`config.mk`:
```
export PLATFORM = asap7
export DESIGN_NAME = mdu_issue_ctrl_flat
export DESIGN_NICKNAME = d
export VERILOG_FILES = /design/src/rtl/mdu_pkg.sv /design/src/rtl/mdu_issue_ctrl_if.sv /design/src/rtl/mdu_issue_ctrl_mul_iter.sv /design/src/rtl/mdu_issue_ctrl.sv /design/src/flat_wrapper.sv
export SDC_FILE = /design/constraint.sdc
export NUM_CORES = 1
export LEC_CHECK = 0
export BUFFER_PORTS_ARGS = -buffer_cell BUFx2_ASAP7_75t_R
export CAP_MARGIN = 15
export CORE_MARGIN = 1
export CORE_UTILIZATION = 30
export CORNER = TC
export CTS_BUF_LIST = BUFx8_ASAP7_75t_R
export DETAILED_ROUTE_END_ITERATION = 6
export GPL_TIMING_DRIVEN = 0
export HOLD_SLACK_MARGIN = 12.0
export SETUP_SLACK_MARGIN = 30.0
export SYNTH_ARGS = -nofsm -noshare
export SYNTH_HDL_FRONTEND = slang
export SYNTH_SLANG_ARGS = --single-unit
```
`constraint.sdc`:
```
# times in ps, capacitances in fF
create_clock -name clk -period 2500 [get_ports clk]
set_input_delay 375 -clock clk [delete_from_list [all_inputs] [get_ports clk]]
set_output_delay 375 -clock clk [all_outputs]
set_load 5 [all_outputs]
```
`src/rtl/mdu_pkg.sv`:
```
`default_nettype none
// ============================================================================
//  Module   : mdu_pkg
//  Purpose  : Shared types and constants for the M-extension issue controller.
//             funct3 decode enum, controller state enum, multiply iteration
//             count.
//  Revision : 1.0  initial release
// ============================================================================
package mdu_pkg;

    typedef enum logic [2:0] {
        MDU_MUL    = 3'b000,
        MDU_MULH   = 3'b001,
        MDU_MULHSU = 3'b010,
        MDU_MULHU  = 3'b011,
        MDU_DIV    = 3'b100,
        MDU_DIVU   = 3'b101,
        MDU_REM    = 3'b110,
        MDU_REMU   = 3'b111
    } mdu_funct3_e;

    typedef enum logic [1:0] {
        ST_IDLE = 2'd0,
        ST_MUL  = 2'd1,
        ST_DIV  = 2'd2,
        ST_DONE = 2'd3
    } mdu_state_e;

    localparam int MUL_ITERS = 32;

endpackage : mdu_pkg
`default_nettype wire

```
`src/rtl/mdu_issue_ctrl_if.sv`:
```
`default_nettype none
// ============================================================================
//  Module   : mdu_issue_ctrl_if
//  Purpose  : EX-stage <-> MDU request/response bundle.
//  Ports    : master = EX stage (drives request, sees stall/result)
//             slave  = mdu_issue_ctrl
//  Revision : 1.0  initial release
// ============================================================================
interface mdu_issue_ctrl_if #(
    parameter int XLEN = 32
);
    logic            mdu_start;
    logic [2:0]      funct3;
    logic [XLEN-1:0] rs1_data;
    logic [XLEN-1:0] rs2_data;
    logic [4:0]      rd_addr;
    logic            flush;
    logic            mdu_busy;
    logic            mdu_valid;
    logic [XLEN-1:0] mdu_result;
    logic [4:0]      mdu_rd;

    modport master (
        output mdu_start, funct3, rs1_data, rs2_data, rd_addr, flush,
        input  mdu_busy, mdu_valid, mdu_result, mdu_rd
    );

    modport slave (
        input  mdu_start, funct3, rs1_data, rs2_data, rd_addr, flush,
        output mdu_busy, mdu_valid, mdu_result, mdu_rd
    );
endinterface : mdu_issue_ctrl_if
`default_nettype wire

```
`src/rtl/mdu_issue_ctrl_mul_iter.sv`:
```
`default_nettype none
// ============================================================================
//  Module   : mul_iter
//  Purpose  : Sign-handling radix-2 shift-add multiplier, MUL_ITERS cycles.
//  Ports    : clk, rst       clock / sync active-high reset
//             kill           abandon any operation in flight
//             start          load operands and op (one-cycle pulse)
//             op             funct3 of the multiply
//             a, b           operands
//             done           high on the cycle of the final iteration
//             result         selected/negated product, valid while done
//  Revision : 1.0  initial release
// ============================================================================
module mul_iter
    import mdu_pkg::*;
#(
    parameter int XLEN = 32
) (
    input  wire logic              clk,
    input  wire logic              rst,
    input  wire logic              kill,
    input  wire logic              start,
    input  wire mdu_funct3_e       op,
    input  wire logic [XLEN-1:0]   a,
    input  wire logic [XLEN-1:0]   b,
    output logic                   done,
    output logic [XLEN-1:0]        result
);
    localparam int              c_CNT_W = $clog2(MUL_ITERS);
    localparam logic [c_CNT_W-1:0] c_LAST = c_CNT_W'(MUL_ITERS - 1);

    mdu_funct3_e       r_op;
    logic              r_neg;
    logic              r_run;
    logic [c_CNT_W-1:0] r_cnt;
    logic [2*XLEN-1:0] r_acc;
    logic [2*XLEN-1:0] r_mcand;
    logic [XLEN-1:0]   r_mplier;

    logic              w_a_signed;
    logic              w_b_signed;
    logic              w_a_neg;
    logic              w_b_neg;
    logic [XLEN-1:0]   w_a_mag;
    logic [XLEN-1:0]   w_b_mag;
    logic [2*XLEN-1:0] w_acc_next;
    logic [2*XLEN-1:0] w_prod;

    assign w_a_signed = (op == MDU_MULH) || (op == MDU_MULHSU);
    assign w_b_signed = (op == MDU_MULH);
    assign w_a_neg    = w_a_signed && a[XLEN-1];
    assign w_b_neg    = w_b_signed && b[XLEN-1];
    // -2^(XLEN-1) negates to itself, which read as unsigned is the right magnitude.
    assign w_a_mag    = w_a_neg ? (~a + 1'b1) : a;
    assign w_b_mag    = w_b_neg ? (~b + 1'b1) : b;

    // The final add is folded into the output so the product is available on
    // the same edge that retires the last iteration.
    assign w_acc_next = r_acc + (r_mplier[0] ? r_mcand : '0);
    assign w_prod     = r_neg ? (~w_acc_next + 1'b1) : w_acc_next;
    assign result     = (r_op == MDU_MUL) ? w_prod[XLEN-1:0] : w_prod[2*XLEN-1:XLEN];
    assign done       = r_run && (r_cnt == c_LAST);

    always_ff @(posedge clk) begin
        if (rst || kill) begin
            r_op     <= MDU_MUL;
            r_neg    <= 1'b0;
            r_run    <= 1'b0;
            r_cnt    <= '0;
            r_acc    <= '0;
            r_mcand  <= '0;
            r_mplier <= '0;
        end else if (start) begin
            r_op     <= op;
            r_neg    <= w_a_neg ^ w_b_neg;
            r_run    <= 1'b1;
            r_cnt    <= '0;
            r_acc    <= '0;
            r_mcand  <= {{XLEN{1'b0}}, w_a_mag};
            r_mplier <= w_b_mag;
        end else if (r_run) begin
            r_acc    <= w_acc_next;
            r_mcand  <= r_mcand << 1;
            r_mplier <= r_mplier >> 1;
            r_cnt    <= r_cnt + 1'b1;
            if (done) begin
                r_run <= 1'b0;
            end
        end
    end

endmodule : mul_iter
`default_nettype wire

```
`src/rtl/mdu_issue_ctrl.sv`:
```
`default_nettype none
// ============================================================================
//  Module   : mdu_issue_ctrl
//  Purpose  : M-extension EX-stage controller. Multiplies run on mul_iter;
//             divides/remainders are issued to an external combinational
//             divider_32bit as a registered multicycle path of DIV_CYCLES.
//  Ports    : clk, rst        clock / sync active-high reset
//             ex (slave)      start/funct3/operands/rd/flush in,
//                             busy/valid/result/rd out
//             div_opcode      funct3[1:0] of the accepted divide
//             div_operand1/2  registered divider operands
//             result_divide   divider result
//  Config   : MDU_DIV_ZERO_FAST_EN - divide by zero completes in one cycle
//             with the architectural result instead of using the divider.
//  Revision : 1.0  initial release
// ============================================================================
module mdu_issue_ctrl
    import mdu_pkg::*;
#(
    parameter int XLEN       = 32,
    parameter int DIV_CYCLES = 4
) (
    input  wire logic            clk,
    input  wire logic            rst,
    mdu_issue_ctrl_if.slave      ex,
    output logic [1:0]           div_opcode,
    output logic [XLEN-1:0]      div_operand1,
    output logic [XLEN-1:0]      div_operand2,
    input  wire logic [XLEN-1:0] result_divide
);
    localparam int                 c_CNT_W = (DIV_CYCLES > 1) ? $clog2(DIV_CYCLES) : 1;
    localparam logic [c_CNT_W-1:0] c_DIV_LAST = c_CNT_W'(DIV_CYCLES - 1);

    mdu_state_e         r_state;
    mdu_state_e         w_state_next;
    logic [XLEN-1:0]    r_a;
    logic [XLEN-1:0]    r_b;
    logic [1:0]         r_op;
    logic [4:0]         r_rd;
    logic [XLEN-1:0]    r_res;
    logic [c_CNT_W-1:0] r_cnt;

    mdu_funct3_e        w_f3;
    logic               w_accept;
    logic               w_mul_start;
    logic               w_mul_done;
    logic [XLEN-1:0]    w_mul_result;
    logic               w_cap;
    logic [XLEN-1:0]    w_cap_val;

    assign w_f3     = mdu_funct3_e'(ex.funct3);
    // Flush beats a simultaneous start: nothing is accepted that cycle.
    assign w_accept = (r_state == ST_IDLE) && ex.mdu_start && !ex.flush;

    assign ex.mdu_busy   = w_accept || (r_state == ST_MUL) || (r_state == ST_DIV);
    assign ex.mdu_valid  = (r_state == ST_DONE);
    assign ex.mdu_result = r_res;
    assign ex.mdu_rd     = r_rd;

    assign div_opcode    = r_op;
    assign div_operand1  = r_a;
    assign div_operand2  = r_b;

    mul_iter #(
        .XLEN   (XLEN)
    ) u_mul_iter (
        .clk    (clk),
        .rst    (rst),
        .kill   (ex.flush),
        .start  (w_mul_start),
        .op     (w_f3),
        .a      (ex.rs1_data),
        .b      (ex.rs2_data),
        .done   (w_mul_done),
        .result (w_mul_result)
    );

    always_comb begin
        w_state_next = r_state;
        w_mul_start  = 1'b0;
        w_cap        = 1'b0;
        w_cap_val    = result_divide;
        case (r_state)
            ST_IDLE: begin
                if (w_accept) begin
                    if (!w_f3[2]) begin
                        w_state_next = ST_MUL;
                        w_mul_start  = 1'b1;
                    end else begin
`ifdef MDU_DIV_ZERO_FAST_EN
                        if (ex.rs2_data == '0) begin
                            w_state_next = ST_DONE;
                            w_cap        = 1'b1;
                            w_cap_val    = ((w_f3 == MDU_DIV) || (w_f3 == MDU_DIVU)) ?
                                           '1 : ex.rs1_data;
                        end else begin
                            w_state_next = ST_DIV;
                        end
`else
                        w_state_next = ST_DIV;
`endif
                    end
                end
            end
            ST_MUL: begin
                if (w_mul_done) begin
                    w_state_next = ST_DONE;
                    w_cap        = 1'b1;
                    w_cap_val    = w_mul_result;
                end
            end
            ST_DIV: begin
                // Divider inputs have been stable DIV_CYCLES cycles by this edge.
                if (r_cnt == c_DIV_LAST) begin
                    w_state_next = ST_DONE;
                    w_cap        = 1'b1;
                end
            end
            ST_DONE: begin
                w_state_next = ST_IDLE;
            end
            default: begin
                w_state_next = ST_IDLE;
            end
        endcase
        if (ex.flush) begin
            w_state_next = ST_IDLE;
            w_cap        = 1'b0;
        end
    end

    always_ff @(posedge clk) begin
        if (rst) begin
            r_state <= ST_IDLE;
        end else begin
            r_state <= w_state_next;
        end
    end

    always_ff @(posedge clk) begin
        if (rst) begin
            r_a   <= '0;
            r_b   <= '0;
            r_op  <= '0;
            r_rd  <= '0;
            r_res <= '0;
            r_cnt <= '0;
        end else begin
            if (w_accept) begin
                r_a   <= ex.rs1_data;
                r_b   <= ex.rs2_data;
                r_op  <= ex.funct3[1:0];
                r_rd  <= ex.rd_addr;
                r_cnt <= '0;
            end else if (r_state == ST_DIV) begin
                r_cnt <= r_cnt + 1'b1;
            end
            if (w_cap) begin
                r_res <= w_cap_val;
            end
        end
    end

endmodule : mdu_issue_ctrl
`default_nettype wire

```
`src/flat_wrapper.sv`:
```
// flat-port wrapper written by rule: the top's interface ports become plain ports
module mdu_issue_ctrl_flat import mdu_pkg::*;
#(
    parameter int XLEN       = 32,
    parameter int DIV_CYCLES = 4
)
  (clk, rst, div_opcode, div_operand1, div_operand2, result_divide, ex_mdu_start, ex_funct3, ex_rs1_data, ex_rs2_data, ex_rd_addr, ex_flush, ex_mdu_busy, ex_mdu_valid, ex_mdu_result, ex_mdu_rd);
  mdu_issue_ctrl_if #(.XLEN(XLEN)) ex_i ();
  input  wire logic clk;
  input  wire logic rst;
  output logic [1:0] div_opcode;
  output logic [XLEN-1:0] div_operand1;
  output logic [XLEN-1:0] div_operand2;
  input  wire logic [XLEN-1:0] result_divide;
  input wire logic [$bits(ex_i.mdu_start)-1:0] ex_mdu_start;
  input wire logic [$bits(ex_i.funct3)-1:0] ex_funct3;
  input wire logic [$bits(ex_i.rs1_data)-1:0] ex_rs1_data;
  input wire logic [$bits(ex_i.rs2_data)-1:0] ex_rs2_data;
  input wire logic [$bits(ex_i.rd_addr)-1:0] ex_rd_addr;
  input wire logic [$bits(ex_i.flush)-1:0] ex_flush;
  output wire logic [$bits(ex_i.mdu_busy)-1:0] ex_mdu_busy;
  output wire logic [$bits(ex_i.mdu_valid)-1:0] ex_mdu_valid;
  output wire logic [$bits(ex_i.mdu_result)-1:0] ex_mdu_result;
  output wire logic [$bits(ex_i.mdu_rd)-1:0] ex_mdu_rd;
  assign ex_i.mdu_start = ex_mdu_start;
  assign ex_i.funct3 = ex_funct3;
  assign ex_i.rs1_data = ex_rs1_data;
  assign ex_i.rs2_data = ex_rs2_data;
  assign ex_i.rd_addr = ex_rd_addr;
  assign ex_i.flush = ex_flush;
  assign ex_mdu_busy = ex_i.mdu_busy;
  assign ex_mdu_valid = ex_i.mdu_valid;
  assign ex_mdu_result = ex_i.mdu_result;
  assign ex_mdu_rd = ex_i.mdu_rd;
  mdu_issue_ctrl #(.XLEN(XLEN), .DIV_CYCLES(DIV_CYCLES)) u_core (.clk(clk), .rst(rst), .ex(ex_i), .div_opcode(div_opcode), .div_operand1(div_operand1), .div_operand2(div_operand2), .result_divide(result_divide));
endmodule
```
==> summary.txt, run 1 <==
=================================================================================
Portion of synthesized cell area occupied by the leading cell type .        22.2%
Deepest level of the CTS H-tree ....................................            2
Cells taking the most area after synthesis ......................... DFFHQNx1_ASAP7_75t_R 22%, XNOR2x2_ASAP7_75t_R 9.1%, OA211x2_ASAP7_75t_R 6.7%
Root buf cell ...................................................... BUFx8_ASAP7_75t_R
Fill cells .........................................................         5783
Run status .........................................................    completed
Critical path data arrival time ....................................      1207 ps
Insertion delay to the later sink of the worst-skew pair ...........        91 ps
Placed inst area ...................................................     389 um^2
Synth area leader .................................................. DFFHQNx1_ASAP7_75t_R
Global-route total usage across every layer ........................        9.81%
Congestion Overflow GR .............................................            0
Std cell rows ......................................................          128
Accumulated negative setup slack ...................................         0 ps
Fraction of power consumed by sequential logic .....................        44.7%
IR drop worst, VDD .................................................     0.320 mV
Clock-pin slew on the worst setup and hold paths ...................        16 ps
Total of hold buffers inserted after clock tree synthesis ..........            0
Switching Power ....................................................      83.6 uW
Type of the tightest min-delay check ...............................   reg -> reg
Part of the power in combinational logic ...........................        15.5%
Setup Buffers After CTS ............................................            0
Critical path data required time ...................................      2573 ps
Most common library cell in the layout ignoring fill and taps ...... BUFx2_ASAP7_75t_R
Highest-count cells in the layout ignoring fill and taps ........... 440 x BUFx2_ASAP7_75t_R, 280 x INVx1_ASAP7_75t_R, 277 x DFFHQNx1_ASAP7_75t_R
Clock tree from TritonCTS ..........................................        built
Headroom to the max-slew limit .....................................        56.8%
Kind of critical path ..............................................   reg -> reg
Share of synthesized registers carrying an async set or reset ......           0%
Design area ........................................................     399 um^2
PostCTS Resize Cnt .................................................            0
Syn Std Cell Area ..................................................     365 um^2
Worst hold-check slack .............................................      61.3 ps
Final clock skew ...................................................      7.15 ps
Area share of fa/ha/maj cells after synthesis ......................        1.46%
Initial DRC Count ..................................................          591
DR WL M4 ...........................................................      1.30 mm
Min cycle time layout ..............................................      1134 ps
Placeable Area .....................................................    1200 um^2
Number of instances in the synthesized netlist .....................         3070
DRC violation count after routing ..................................            0
Netlist cell types .................................................           46
Cts bufs inserted ..................................................           37
Unrepaired setup endpoints after global routing ....................           no
Per-cell via count in the routed design ............................         8.32
Internal power summed over all cells ...............................       226 uW
Count of input and output buffers ..................................          211
Largest family of logic cells by synthesized area .................. compound AO/OA/AOI/OAI gates
M2 wire length .....................................................      4.66 mm
DR vias ............................................................        30500
Top-Level Pins .....................................................          213
Worst Setup Start Kind .............................................         flop
Area delta synth->final ............................................        9.54%
Final routed wirelength across all metal layers ....................      11.6 mm
Detailed Place HPWL ................................................      9.18 mm
Switching power share of the total .................................        27.0%
Effective utilization at floorplan .................................        30.3%
CTS sink cnt .......................................................          277
Max capacitance violation total ....................................            0
Bufs on Longest Clock Path .........................................            3
Final-report hold violation count ..................................            0
Lkg Pwr ............................................................       414 nW
Placer congestion estimate .........................................        0.631
Biggest fanout along the worst timing path .........................           10
Power density normalized to cell area ..............................  776 nW/um^2
Xor-xnor portion of the synthesized cell area ......................        12.5%
Syn_area_per_cell ..................................................   0.119 um^2
Most used flip-flop cell after synthesis ........................... DFFHQNx1_ASAP7_75t_R
Final WS setup .....................................................      1366 ps
Total placed cells including tap cells .............................         3602
Per-cell routed wire length ........................................      3.15 um
Simple-gate area share of the yosys netlist ........................        26.8%
Post-layout net count ..............................................         3429
Share of cells above drive strength 1 ..............................        45.5%
Final instance count without filler cells ..........................         3668
Count of TritonRoute iterations in the first routing pass ..........            4
Count of pins over their slew limit ................................            0
Maximum operating frequency ........................................      882 MHz
Critical path's slowest cell ....................................... FAx1_ASAP7_75t_R
Ant. Diodes ........................................................            0
Worst-Margin Slew ..................................................       138 ps
Global-route wire length before repair .............................      16.3 mm
Top cell by count, worst path ...................................... BUFx2_ASAP7_75t_R
Critical path, cell by cell ........................................ BUFx3, BUFx3, BUFx3, BUFx2, BUFx2, BUFx2, BUFx2, BUFx2, OR2x2, FAx1, OR3x1, OR2x2, NOR2x1, AND3x1, AND4x2, AND2x4, AND5x1, AND5x1, AND5x1, OR2x2, XNOR2x2, AO222x2, AOI211x1
Share of the cycle needed by the critical path after routing .......        45.4%
Layout Utilization .................................................        33.2%
Total buffers and inverters traversed by the critical path .........            8
Total power of the final layout ....................................       310 uW
Family with the most delay on the worst path ....................... simple AND/OR/NAND/NOR gates
Die Ht .............................................................      36.9 um
Count of state elements after synthesis ............................          277
Delay of the slowest critical-path stage ...........................       107 ps
Die footprint ......................................................    1360 um^2
Post-synthesis compound-gate area fraction .........................        28.7%
Number of global-route vias before repair ..........................        25600
Count of endpoints failing setup in the final report ...............            0
Clock power frac ...................................................        39.8%
Chip Width .........................................................      36.9 um
ANT nets after route ...............................................            0
Net Count, Synth ...................................................         3179
Maximum number of pins on one net before global-route repair .......           12
Warnings from Yosys ................................................            1
Share of the yosys chip area belonging to registers ................        22.2%
Setup WS pre-CTS ...................................................      1376 ps
Type of destination of the critical path ...........................         flop
M3 wire len ........................................................      5.37 mm
=================================================================================
==> cells in the mapped netlist (55+ instances only) <==
library cell	count
AND2x2_ASAP7_75t_R	170
AND3x1_ASAP7_75t_R	118
AND4x1_ASAP7_75t_R	55
AO21x1_ASAP7_75t_R	242
AOI21x1_ASAP7_75t_R	57
BUFx2_ASAP7_75t_R	229
DFFHQNx1_ASAP7_75t_R	277
INVx1_ASAP7_75t_R	273
NAND2x1_ASAP7_75t_R	260
NOR2x1_ASAP7_75t_R	172
OA211x2_ASAP7_75t_R	209
OA21x2_ASAP7_75t_R	127
OAI21x1_ASAP7_75t_R	57
OR2x2_ASAP7_75t_R	89
OR3x1_ASAP7_75t_R	97
XNOR2x2_ASAP7_75t_R	206
XOR2x2_ASAP7_75t_R	78
==> metal layers <==
layer	track usage, %	share of wire (%)
M4	2.52	11
M3	19.2	46
M7	0	0
M6	0	0.017
M5	1.46	1.9
M2	24.5	40
==> worst paths after layout <==
path,startpoint,endpoint,cells past startpoint,slack (ps)
worst max-delay path,u_core.u_mul_iter.r_mplier[0],u_core.ex.mdu_result[17],23,1366
worst min-delay path,u_core.ex.mdu_result[22],u_core.ex.mdu_result[22],1,61
worst max register to register,u_core.u_mul_iter.r_mplier[0],u_core.ex.mdu_result[17],23,1366
worst min register to register,u_core.ex.mdu_result[22],u_core.ex.mdu_result[22],1,61
==> registers in the layout (all words and copies together) (netlist names) <==
signal	count
u_core.r_cnt	2
u_core.u_mul_iter.r_op	3
u_core.ex.mdu_rd	5
u_core.div_operand2	32
u_core.u_mul_iter.r_cnt	5
u_core.u_mul_iter.r_mcand	64
u_core.ex.mdu_result	32
u_core.r_state	2
u_core.u_mul_iter.r_run	1
u_core.div_operand1	32
u_core.u_mul_iter.r_neg	1
u_core.div_opcode	2
u_core.u_mul_iter.r_mplier	32
u_core.u_mul_iter.r_acc	64
==> power by group through the flow <==
stage          Combinational [mW]  Sequential [mW]  Clock (mW)
6_report                   0.0481            0.139       0.123
5_1_grt                    0.0500            0.138       0.130
4_1_cts                    0.0481            0.139       0.125
3_5_place_dp               0.0479            0.143           0
3_3_place_gp               0.0479            0.143           0
2_1_floorplan              0.0341            0.142           0
==> layout make-up <==
cell class	instances	area, um^2	area share [%]
Timing Repair Buffer	211	15.4	3.85
Clock buffer	50	8.75	2.19
Inverter	274	12.0	3.01
Multi-Input combinational cell	2273	253	63.5
Buffer	246	18.3	4.58
Clock inverter	16	1.28	0.321
Tap cell	321	9.36	2.34
Sequential cell	277	80.8	20.2
==> logic make-up after synthesis <==
kind of cell               Yosys count
adders and majority gates           40
and+or+nand+nor                   1066
xor gates and xnor gates           284
DFF                                277
AOI/OAI and AO/OA                  883
buffers and inverters              520
No activity file was read; power rests on OpenSTA's default activity.
==> run 2, diff against run 1 <==
Clock period 2500 ps to 924 ps, I/O delays scaled along.
==> run 2 against run 1 <==
  * Worst hold slack improved by 0.97 ps
  * Non-clock buffer count up 14
  * Combinational power rose to 2.7 times the previous value
  * First-iteration DRC count increased by 21%
  * Critical path depth is 1 higher
  * Clock skew up 1.1 ps
  * Sequential share of layout area fell by 0.093 points
  * Routed wire length is 0.65% higher
  * Flip-flop and latch count did not move
  * Critical endpoint unchanged
  * Largest cell class unchanged
  * Largest power group unchanged
  * Highest routed layer is now M5
==> summary.txt, run 2 (synthesis gave the netlist of run 1 again) <==
============================================================================
Detailed Place HPWL ...........................................      9.23 mm
DRC violation count after routing .............................            0
Critical path data required time ..............................       997 ps
Min cycle time layout .........................................       877 ps
Per-cell via count in the routed design .......................         8.32
Global-route wire length before repair ........................      16.4 mm
Die footprint .................................................    1360 um^2
IR drop worst, VDD ............................................     0.979 mV
Chip Width ....................................................      36.9 um
Lkg Pwr .......................................................       419 nW
CTS sink cnt ..................................................          277
Placer congestion estimate ....................................        0.633
Total of hold buffers inserted after clock tree synthesis .....            0
Count of endpoints failing setup in the final report ..........            0
Clock tree from TritonCTS .....................................        built
Kind of critical path .........................................   reg -> reg
Reg2reg end ................................................... u_core.ex.mdu_result[17]
Worst-Margin Slew .............................................       112 ps
Final instance count without filler cells .....................         3681
DR vias .......................................................        30600
M3 wire len ...................................................      5.36 mm
Layout Utilization ............................................        33.3%
M2 wire length ................................................      4.82 mm
Count of pins over their slew limit ...........................            0
Run status ....................................................    completed
Placeable Area ................................................    1200 um^2
Cts bufs inserted .............................................           37
Biggest fanout along the worst timing path ....................           10
Share of cells above drive strength 1 .........................        45.7%
Per-cell routed wire length ...................................      3.16 um
Critical Path Source .......................................... u_core.u_mul_iter.r_mplier[0]
Ant. Diodes ...................................................            0
Accumulated negative setup slack ..............................         0 ps
Most common library cell in the layout ignoring fill and taps . BUFx2_ASAP7_75t_R
Worst Setup Start Kind ........................................         flop
ANT nets after route ..........................................            0
Slack of the worst reg-to-reg path ............................        47 ps
Startpoint of the lowest-slack register-to-register path ...... u_core.u_mul_iter.r_mplier[0]
Number of global-route vias before repair .....................        25700
Maximum number of pins on one net before global-route repair ..           12
Worst setup path endpoint ..................................... u_core.ex.mdu_result[17]
DR WL M4 ......................................................      1.23 mm
Effective utilization at floorplan ............................        30.3%
Initial DRC Count .............................................          717
Type of destination of the critical path ......................         flop
Count of input and output buffers .............................          211
Highest-count cells in the layout ignoring fill and taps ...... 434 x BUFx2_ASAP7_75t_R, 287 x INVx1_ASAP7_75t_R, 277 x DFFHQNx1_ASAP7_75t_R
Regs by FF count .............................................. u_core.u_mul_iter.r_acc (64), u_core.u_mul_iter.r_mcand (64)
Final clock skew ..............................................      8.23 ps
Congestion Overflow GR ........................................            0
Global-route total usage across every layer ...................        9.90%
Bufs on Longest Clock Path ....................................            3
Deepest level of the CTS H-tree ...............................            2
Critical path data arrival time ...............................       950 ps
Final routed wirelength across all metal layers ...............      11.6 mm
Std cell rows .................................................          128
Share of the cycle needed by the critical path after routing ..        94.9%
Type of the tightest min-delay check ..........................   reg -> reg
Unrepaired setup endpoints after global routing ...............           no
Maximum operating frequency ...................................     1140 MHz
Area delta synth->final .......................................        10.0%
Headroom to the max-slew limit ................................        65.1%
Final-report hold violation count .............................            0
Die Ht ........................................................      36.9 um
Post-layout net count .........................................         3443
Max capacitance violation total ...............................            0
Total placed cells including tap cells ........................         3602
Clock-pin slew on the worst setup and hold paths ..............        16 ps
Cell depth of the worst flop-to-flop path .....................           24
Insertion delay to the later sink of the worst-skew pair ......        91 ps
Root buf cell ................................................. BUFx8_ASAP7_75t_R
Fill cells ....................................................         5823
Total power of the final layout ...............................       807 uW
Top-Level Pins ................................................          213
Power density normalized to cell area ......................... 2010 nW/um^2
Count of TritonRoute iterations in the first routing pass .....            4
============================================================================
==> run 2: area by class of cell <==
type	instances	area [um^2]	share of cell area, %
Inverter	274	12.0	2.99
Tap cell	321	9.36	2.33
Multi-Input combinational cell	2273	254	63.4
Clock buffer	40	7.00	1.74
Timing Repair Buffer	225	16.6	4.14
Sequential cell	277	80.8	20.1
Clock inverter	25	1.72	0.429
Buffer	246	19.4	4.84
==> run 2: stage by stage <==
step	setup slack [ps]	hold slack [ps]	area, um^2
2_1_floorplan	33.3	58.7	365
3_3_place_gp	-82.4	62.0	390
3_5_place_dp	-84.4	61.7	390
4_1_cts	32.7	63.3	400
5_1_grt	29.4	64.0	401
6_report	47.1	62.3	401
==> run 2: repair_timing <==
item,CTS,global route
gates resized for setup,14,11
setup endpoints to repair,32,17
cloned,0,0
setup buffers,5,9
pin swaps,8,12
==> run 2: worst max-delay path, stage by stage (launching register included) <==
cell and delay [ps]:
DFFHQNx1_ASAP7_75t_R 53, BUFx6f_ASAP7_75t_R 23, BUFx12f_ASAP7_75t_R 21, BUFx6f_ASAP7_75t_R 25
BUFx12f_ASAP7_75t_R 26, BUFx12f_ASAP7_75t_R 24, BUFx12f_ASAP7_75t_R 24, BUFx12f_ASAP7_75t_R 23
BUFx6f_ASAP7_75t_R 25, OR2x2_ASAP7_75t_R 29, FAx1_ASAP7_75t_R 46, OA22x2_ASAP7_75t_R 40
AOI211x1_ASAP7_75t_R 35, OAI21x1_ASAP7_75t_R 36, AOI211x1_ASAP7_75t_R 41, OR3x1_ASAP7_75t_R 54
NAND3x1_ASAP7_75t_R 28, AND3x2_ASAP7_75t_R 41, AND2x2_ASAP7_75t_R 30, AND5x2_ASAP7_75t_R 48
AND5x2_ASAP7_75t_R 47, OR2x2_ASAP7_75t_R 23, XNOR2x2_ASAP7_75t_R 34, AO222x2_ASAP7_75t_R 46
AOI211x1_ASAP7_75t_R 16
==> run 2: how the worst min path moves through the flow <==
stage / cells after the start / slack, ps / end / startpoint
floorplan: 1 / 59 / u_core.ex.mdu_result[22] / u_core.ex.mdu_result[22]
global placement: 1 / 62 / u_core.ex.mdu_result[22] / u_core.ex.mdu_result[22]
detailed placement: 1 / 62 / u_core.ex.mdu_result[22] / u_core.ex.mdu_result[22]
CTS: 1 / 63 / u_core.ex.mdu_result[22] / u_core.ex.mdu_result[22]
global route: 1 / 64 / u_core.ex.mdu_result[22] / u_core.ex.mdu_result[22]
finish: 1 / 62 / u_core.ex.mdu_result[22] / u_core.ex.mdu_result[22]
==> run 2: routing by layer <==
metal	vias to the layer above	global-route usage [%]	part of all wire (%)
M1	11200	-	-
M2	17200	25.2	41
M3	2043	19.2	46
M4	226	2.19	11
M5	0	1.47	1.9
M6	0	0	0
M7	-	0	0
==> run 2: where the power goes <==
group | internal (mW) | switching [mW] | total, mW
registers | 0.368 | 0.00620 | 0.375
logic | 0.0570 | 0.0746 | 0.132
clock network | 0.154 | 0.146 | 0.301
==> run 3, diff against run 2 <==
Settings changed: MAX_ROUTING_LAYER set to M5.
==> run 3 against run 2 <==
  * Clock-buffer cell count did not move
  * Cell count is essentially flat
  * Core utilization about the same
  * First-iteration DRC count fell by 4.2%
  * Register-to-register slack got worse by 5 ps
  * Global-route usage increased by 3.0 points
  * Critical path type unchanged
  * Critical endpoint unchanged
==> summary.txt, run 3 (synthesis gave the netlist of run 1 again) <==
============================================================================
Run status ....................................................    completed
Total placed cells including tap cells ........................         3602
Delay of the slowest critical-path stage ......................        54 ps
Final-report hold violation count .............................            0
Detailed Place HPWL ...........................................      9.23 mm
Family with the most delay on the worst path .................. simple AND/OR/NAND/NOR gates
Congestion Overflow GR ........................................            0
Startpoint of the lowest-slack register-to-register path ...... u_core.u_mul_iter.r_mplier[0]
Critical path's slowest cell .................................. OR3x1_ASAP7_75t_R
Total buffers and inverters traversed by the critical path ....            8
M2 wire length ................................................      4.89 mm
Placer congestion estimate ....................................        0.712
Per-cell routed wire length ...................................      3.16 um
Critical path, cell by cell ................................... BUFx6f, BUFx12f, BUFx6f, BUFx12f, BUFx12f, BUFx12f, BUFx12f, BUFx6f, OR2x2, FAx1, OA22x2, AOI211x1, OAI21x1, AOI211x1, OR3x1, NAND3x1, AND3x2, AND2x2, AND5x2, AND5x2, OR2x2, XNOR2x2, AO222x2, AOI211x1
Die footprint .................................................    1360 um^2
Unrepaired setup endpoints after global routing ...............          yes
Clock-pin slew on the worst setup and hold paths ..............        16 ps
Critical Path Source .......................................... u_core.u_mul_iter.r_mplier[0]
Type of destination of the critical path ......................         flop
Maximum operating frequency ...................................     1130 MHz
Std cell rows .................................................          128
Bufs on Longest Clock Path ....................................            3
DR WL M4 ......................................................      1.15 mm
DR vias .......................................................        30500
Fill cells ....................................................         5826
Placeable Area ................................................    1200 um^2
IR drop worst, VDD ............................................     0.979 mV
Insertion delay to the later sink of the worst-skew pair ......        92 ps
Max capacitance violation total ...............................            0
Biggest fanout along the worst timing path ....................           10
Hold path startpoint .......................................... u_core.ex.mdu_result[22]
Clock power frac ..............................................        37.2%
Area delta synth->final .......................................        10.1%
DRC violation count after routing .............................            0
Root buf cell ................................................. BUFx8_ASAP7_75t_R
M3 wire len ...................................................      5.35 mm
Fraction of power consumed by sequential logic ................        46.4%
Internal power summed over all cells ..........................       579 uW
Final routed wirelength across all metal layers ...............      11.6 mm
Clock tree from TritonCTS .....................................        built
Most common library cell in the layout ignoring fill and taps . BUFx2_ASAP7_75t_R
Share of the cycle needed by the critical path after routing ..        95.4%
Count of TritonRoute iterations in the first routing pass .....            4
Regs by FF count .............................................. u_core.u_mul_iter.r_acc (64), u_core.u_mul_iter.r_mcand (64)
Chip Width ....................................................      36.9 um
Initial DRC Count .............................................          687
Type of the tightest min-delay check ..........................   reg -> reg
Number of global-route vias before repair .....................        25600
Total power of the final layout ...............................       807 uW
Effective utilization at floorplan ............................        30.3%
Count of pins over their slew limit ...........................            0
Share of cells above drive strength 1 .........................        45.8%
Worst-Margin Slew .............................................       109 ps
Final clock skew ..............................................      8.33 ps
Ant. Diodes ...................................................            0
Cts bufs inserted .............................................           37
Per-cell via count in the routed design .......................         8.28
Headroom to the max-slew limit ................................        65.8%
Critical path data arrival time ...............................       956 ps
Switching power share of the total ............................        28.2%
Lkg Pwr .......................................................       419 nW
Final instance count without filler cells .....................         3682
Kind of critical path .........................................   reg -> reg
Deepest level of the CTS H-tree ...............................            2
Critical path data required time ..............................       998 ps
Post-layout net count .........................................         3444
Top cell by count, worst path ................................. BUFx12f_ASAP7_75t_R
Switching Power ...............................................       227 uW
ANT nets after route ..........................................            0
Die Ht ........................................................      36.9 um
CTS sink cnt ..................................................          277
Global-route total usage across every layer ...................        12.9%
Count of endpoints failing setup in the final report ..........            0
Maximum number of pins on one net before global-route repair ..           12
Global-route wire length before repair ........................      16.4 mm
Highest-count cells in the layout ignoring fill and taps ...... 434 x BUFx2_ASAP7_75t_R, 287 x INVx1_ASAP7_75t_R, 277 x DFFHQNx1_ASAP7_75t_R
Count of input and output buffers .............................          211
Top-Level Pins ................................................          213
Min cycle time layout .........................................       882 ps
Worst Setup Start Kind ........................................         flop
Power density normalized to cell area ......................... 2010 nW/um^2
Part of the power in combinational logic ......................        16.4%
============================================================================
## run 3: layer usage
| layer | share of wire (%) | global-route usage [%] |
|---|---|---|
| M6 | 0 | - |
| M3 | 46 | 19.3 |
| M4 | 9.9 | 1.88 |
| M7 | 0 | - |
| M5 | 1.9 | 1.44 |
| M2 | 42 | 25.5 |
## run 3: path summary, 6_finish.rpt
| check | endpoint | slack [ps] | cells past startpoint |
|---|---|---|---|
| hold / removal | u_core.ex.mdu_result[22] | 62 | 1 |
| setup reg to reg | u_core.ex.mdu_result[17] | 42 | 24 |
| hold reg to reg | u_core.ex.mdu_result[22] | 62 | 1 |
| setup / recovery | u_core.ex.mdu_result[17] | 42 | 24 |
## run 3: timing repair
item | 4_1_cts | 5_1_grt
endpoints found under the setup margin | 32 | 17
setup buffers | 5 | 10
hold buffers | 0 | 0
resized for setup | 14 | 11
pin swaps | 8 | 12
## run 3: layout make-up
| cell class | count | area, um^2 | share of cell area (%) |
|---|---|---|---|
| timing repair buffer | 226 | 16.7 | 4.16 |
| tap | 321 | 9.36 | 2.33 |
| sequential | 277 | 80.8 | 20.1 |
| clock inverter | 25 | 1.72 | 0.429 |
| buffer | 246 | 19.4 | 4.84 |
| multi-input combinational | 2273 | 254 | 63.4 |
| inverter | 274 | 12.0 | 2.99 |
| clock buffer | 40 | 7.00 | 1.74 |
## run 3: power groups by stage
stage	Combinational, mW	Clock (mW)	Sequential, mW
finish	0.132	0.301	0.375
global route	0.137	0.318	0.375
CTS	0.131	0.304	0.375
detailed placement	0.129	0	0.386
global placement	0.129	0	0.386
floorplan	0.0921	0	0.385
## run 3: per-stage QoR
stage | setup TNS (ps) | hold WS [ps] | setup slack (ps) | instance area, um^2 | utilization (%)
floorplan | 0 | 58.7 | 33.3 | 365 | -
detailed placement | -1244 | 61.7 | -84.6 | 390 | 32.4
global route | 0 | 64.0 | 29.5 | 401 | 33.3
global placement | -1192 | 62.0 | -82.5 | 390 | 32.4
CTS | 0 | 63.3 | 32.4 | 400 | 33.2
finish | 0 | 62.2 | 42.1 | 401 | 33.3
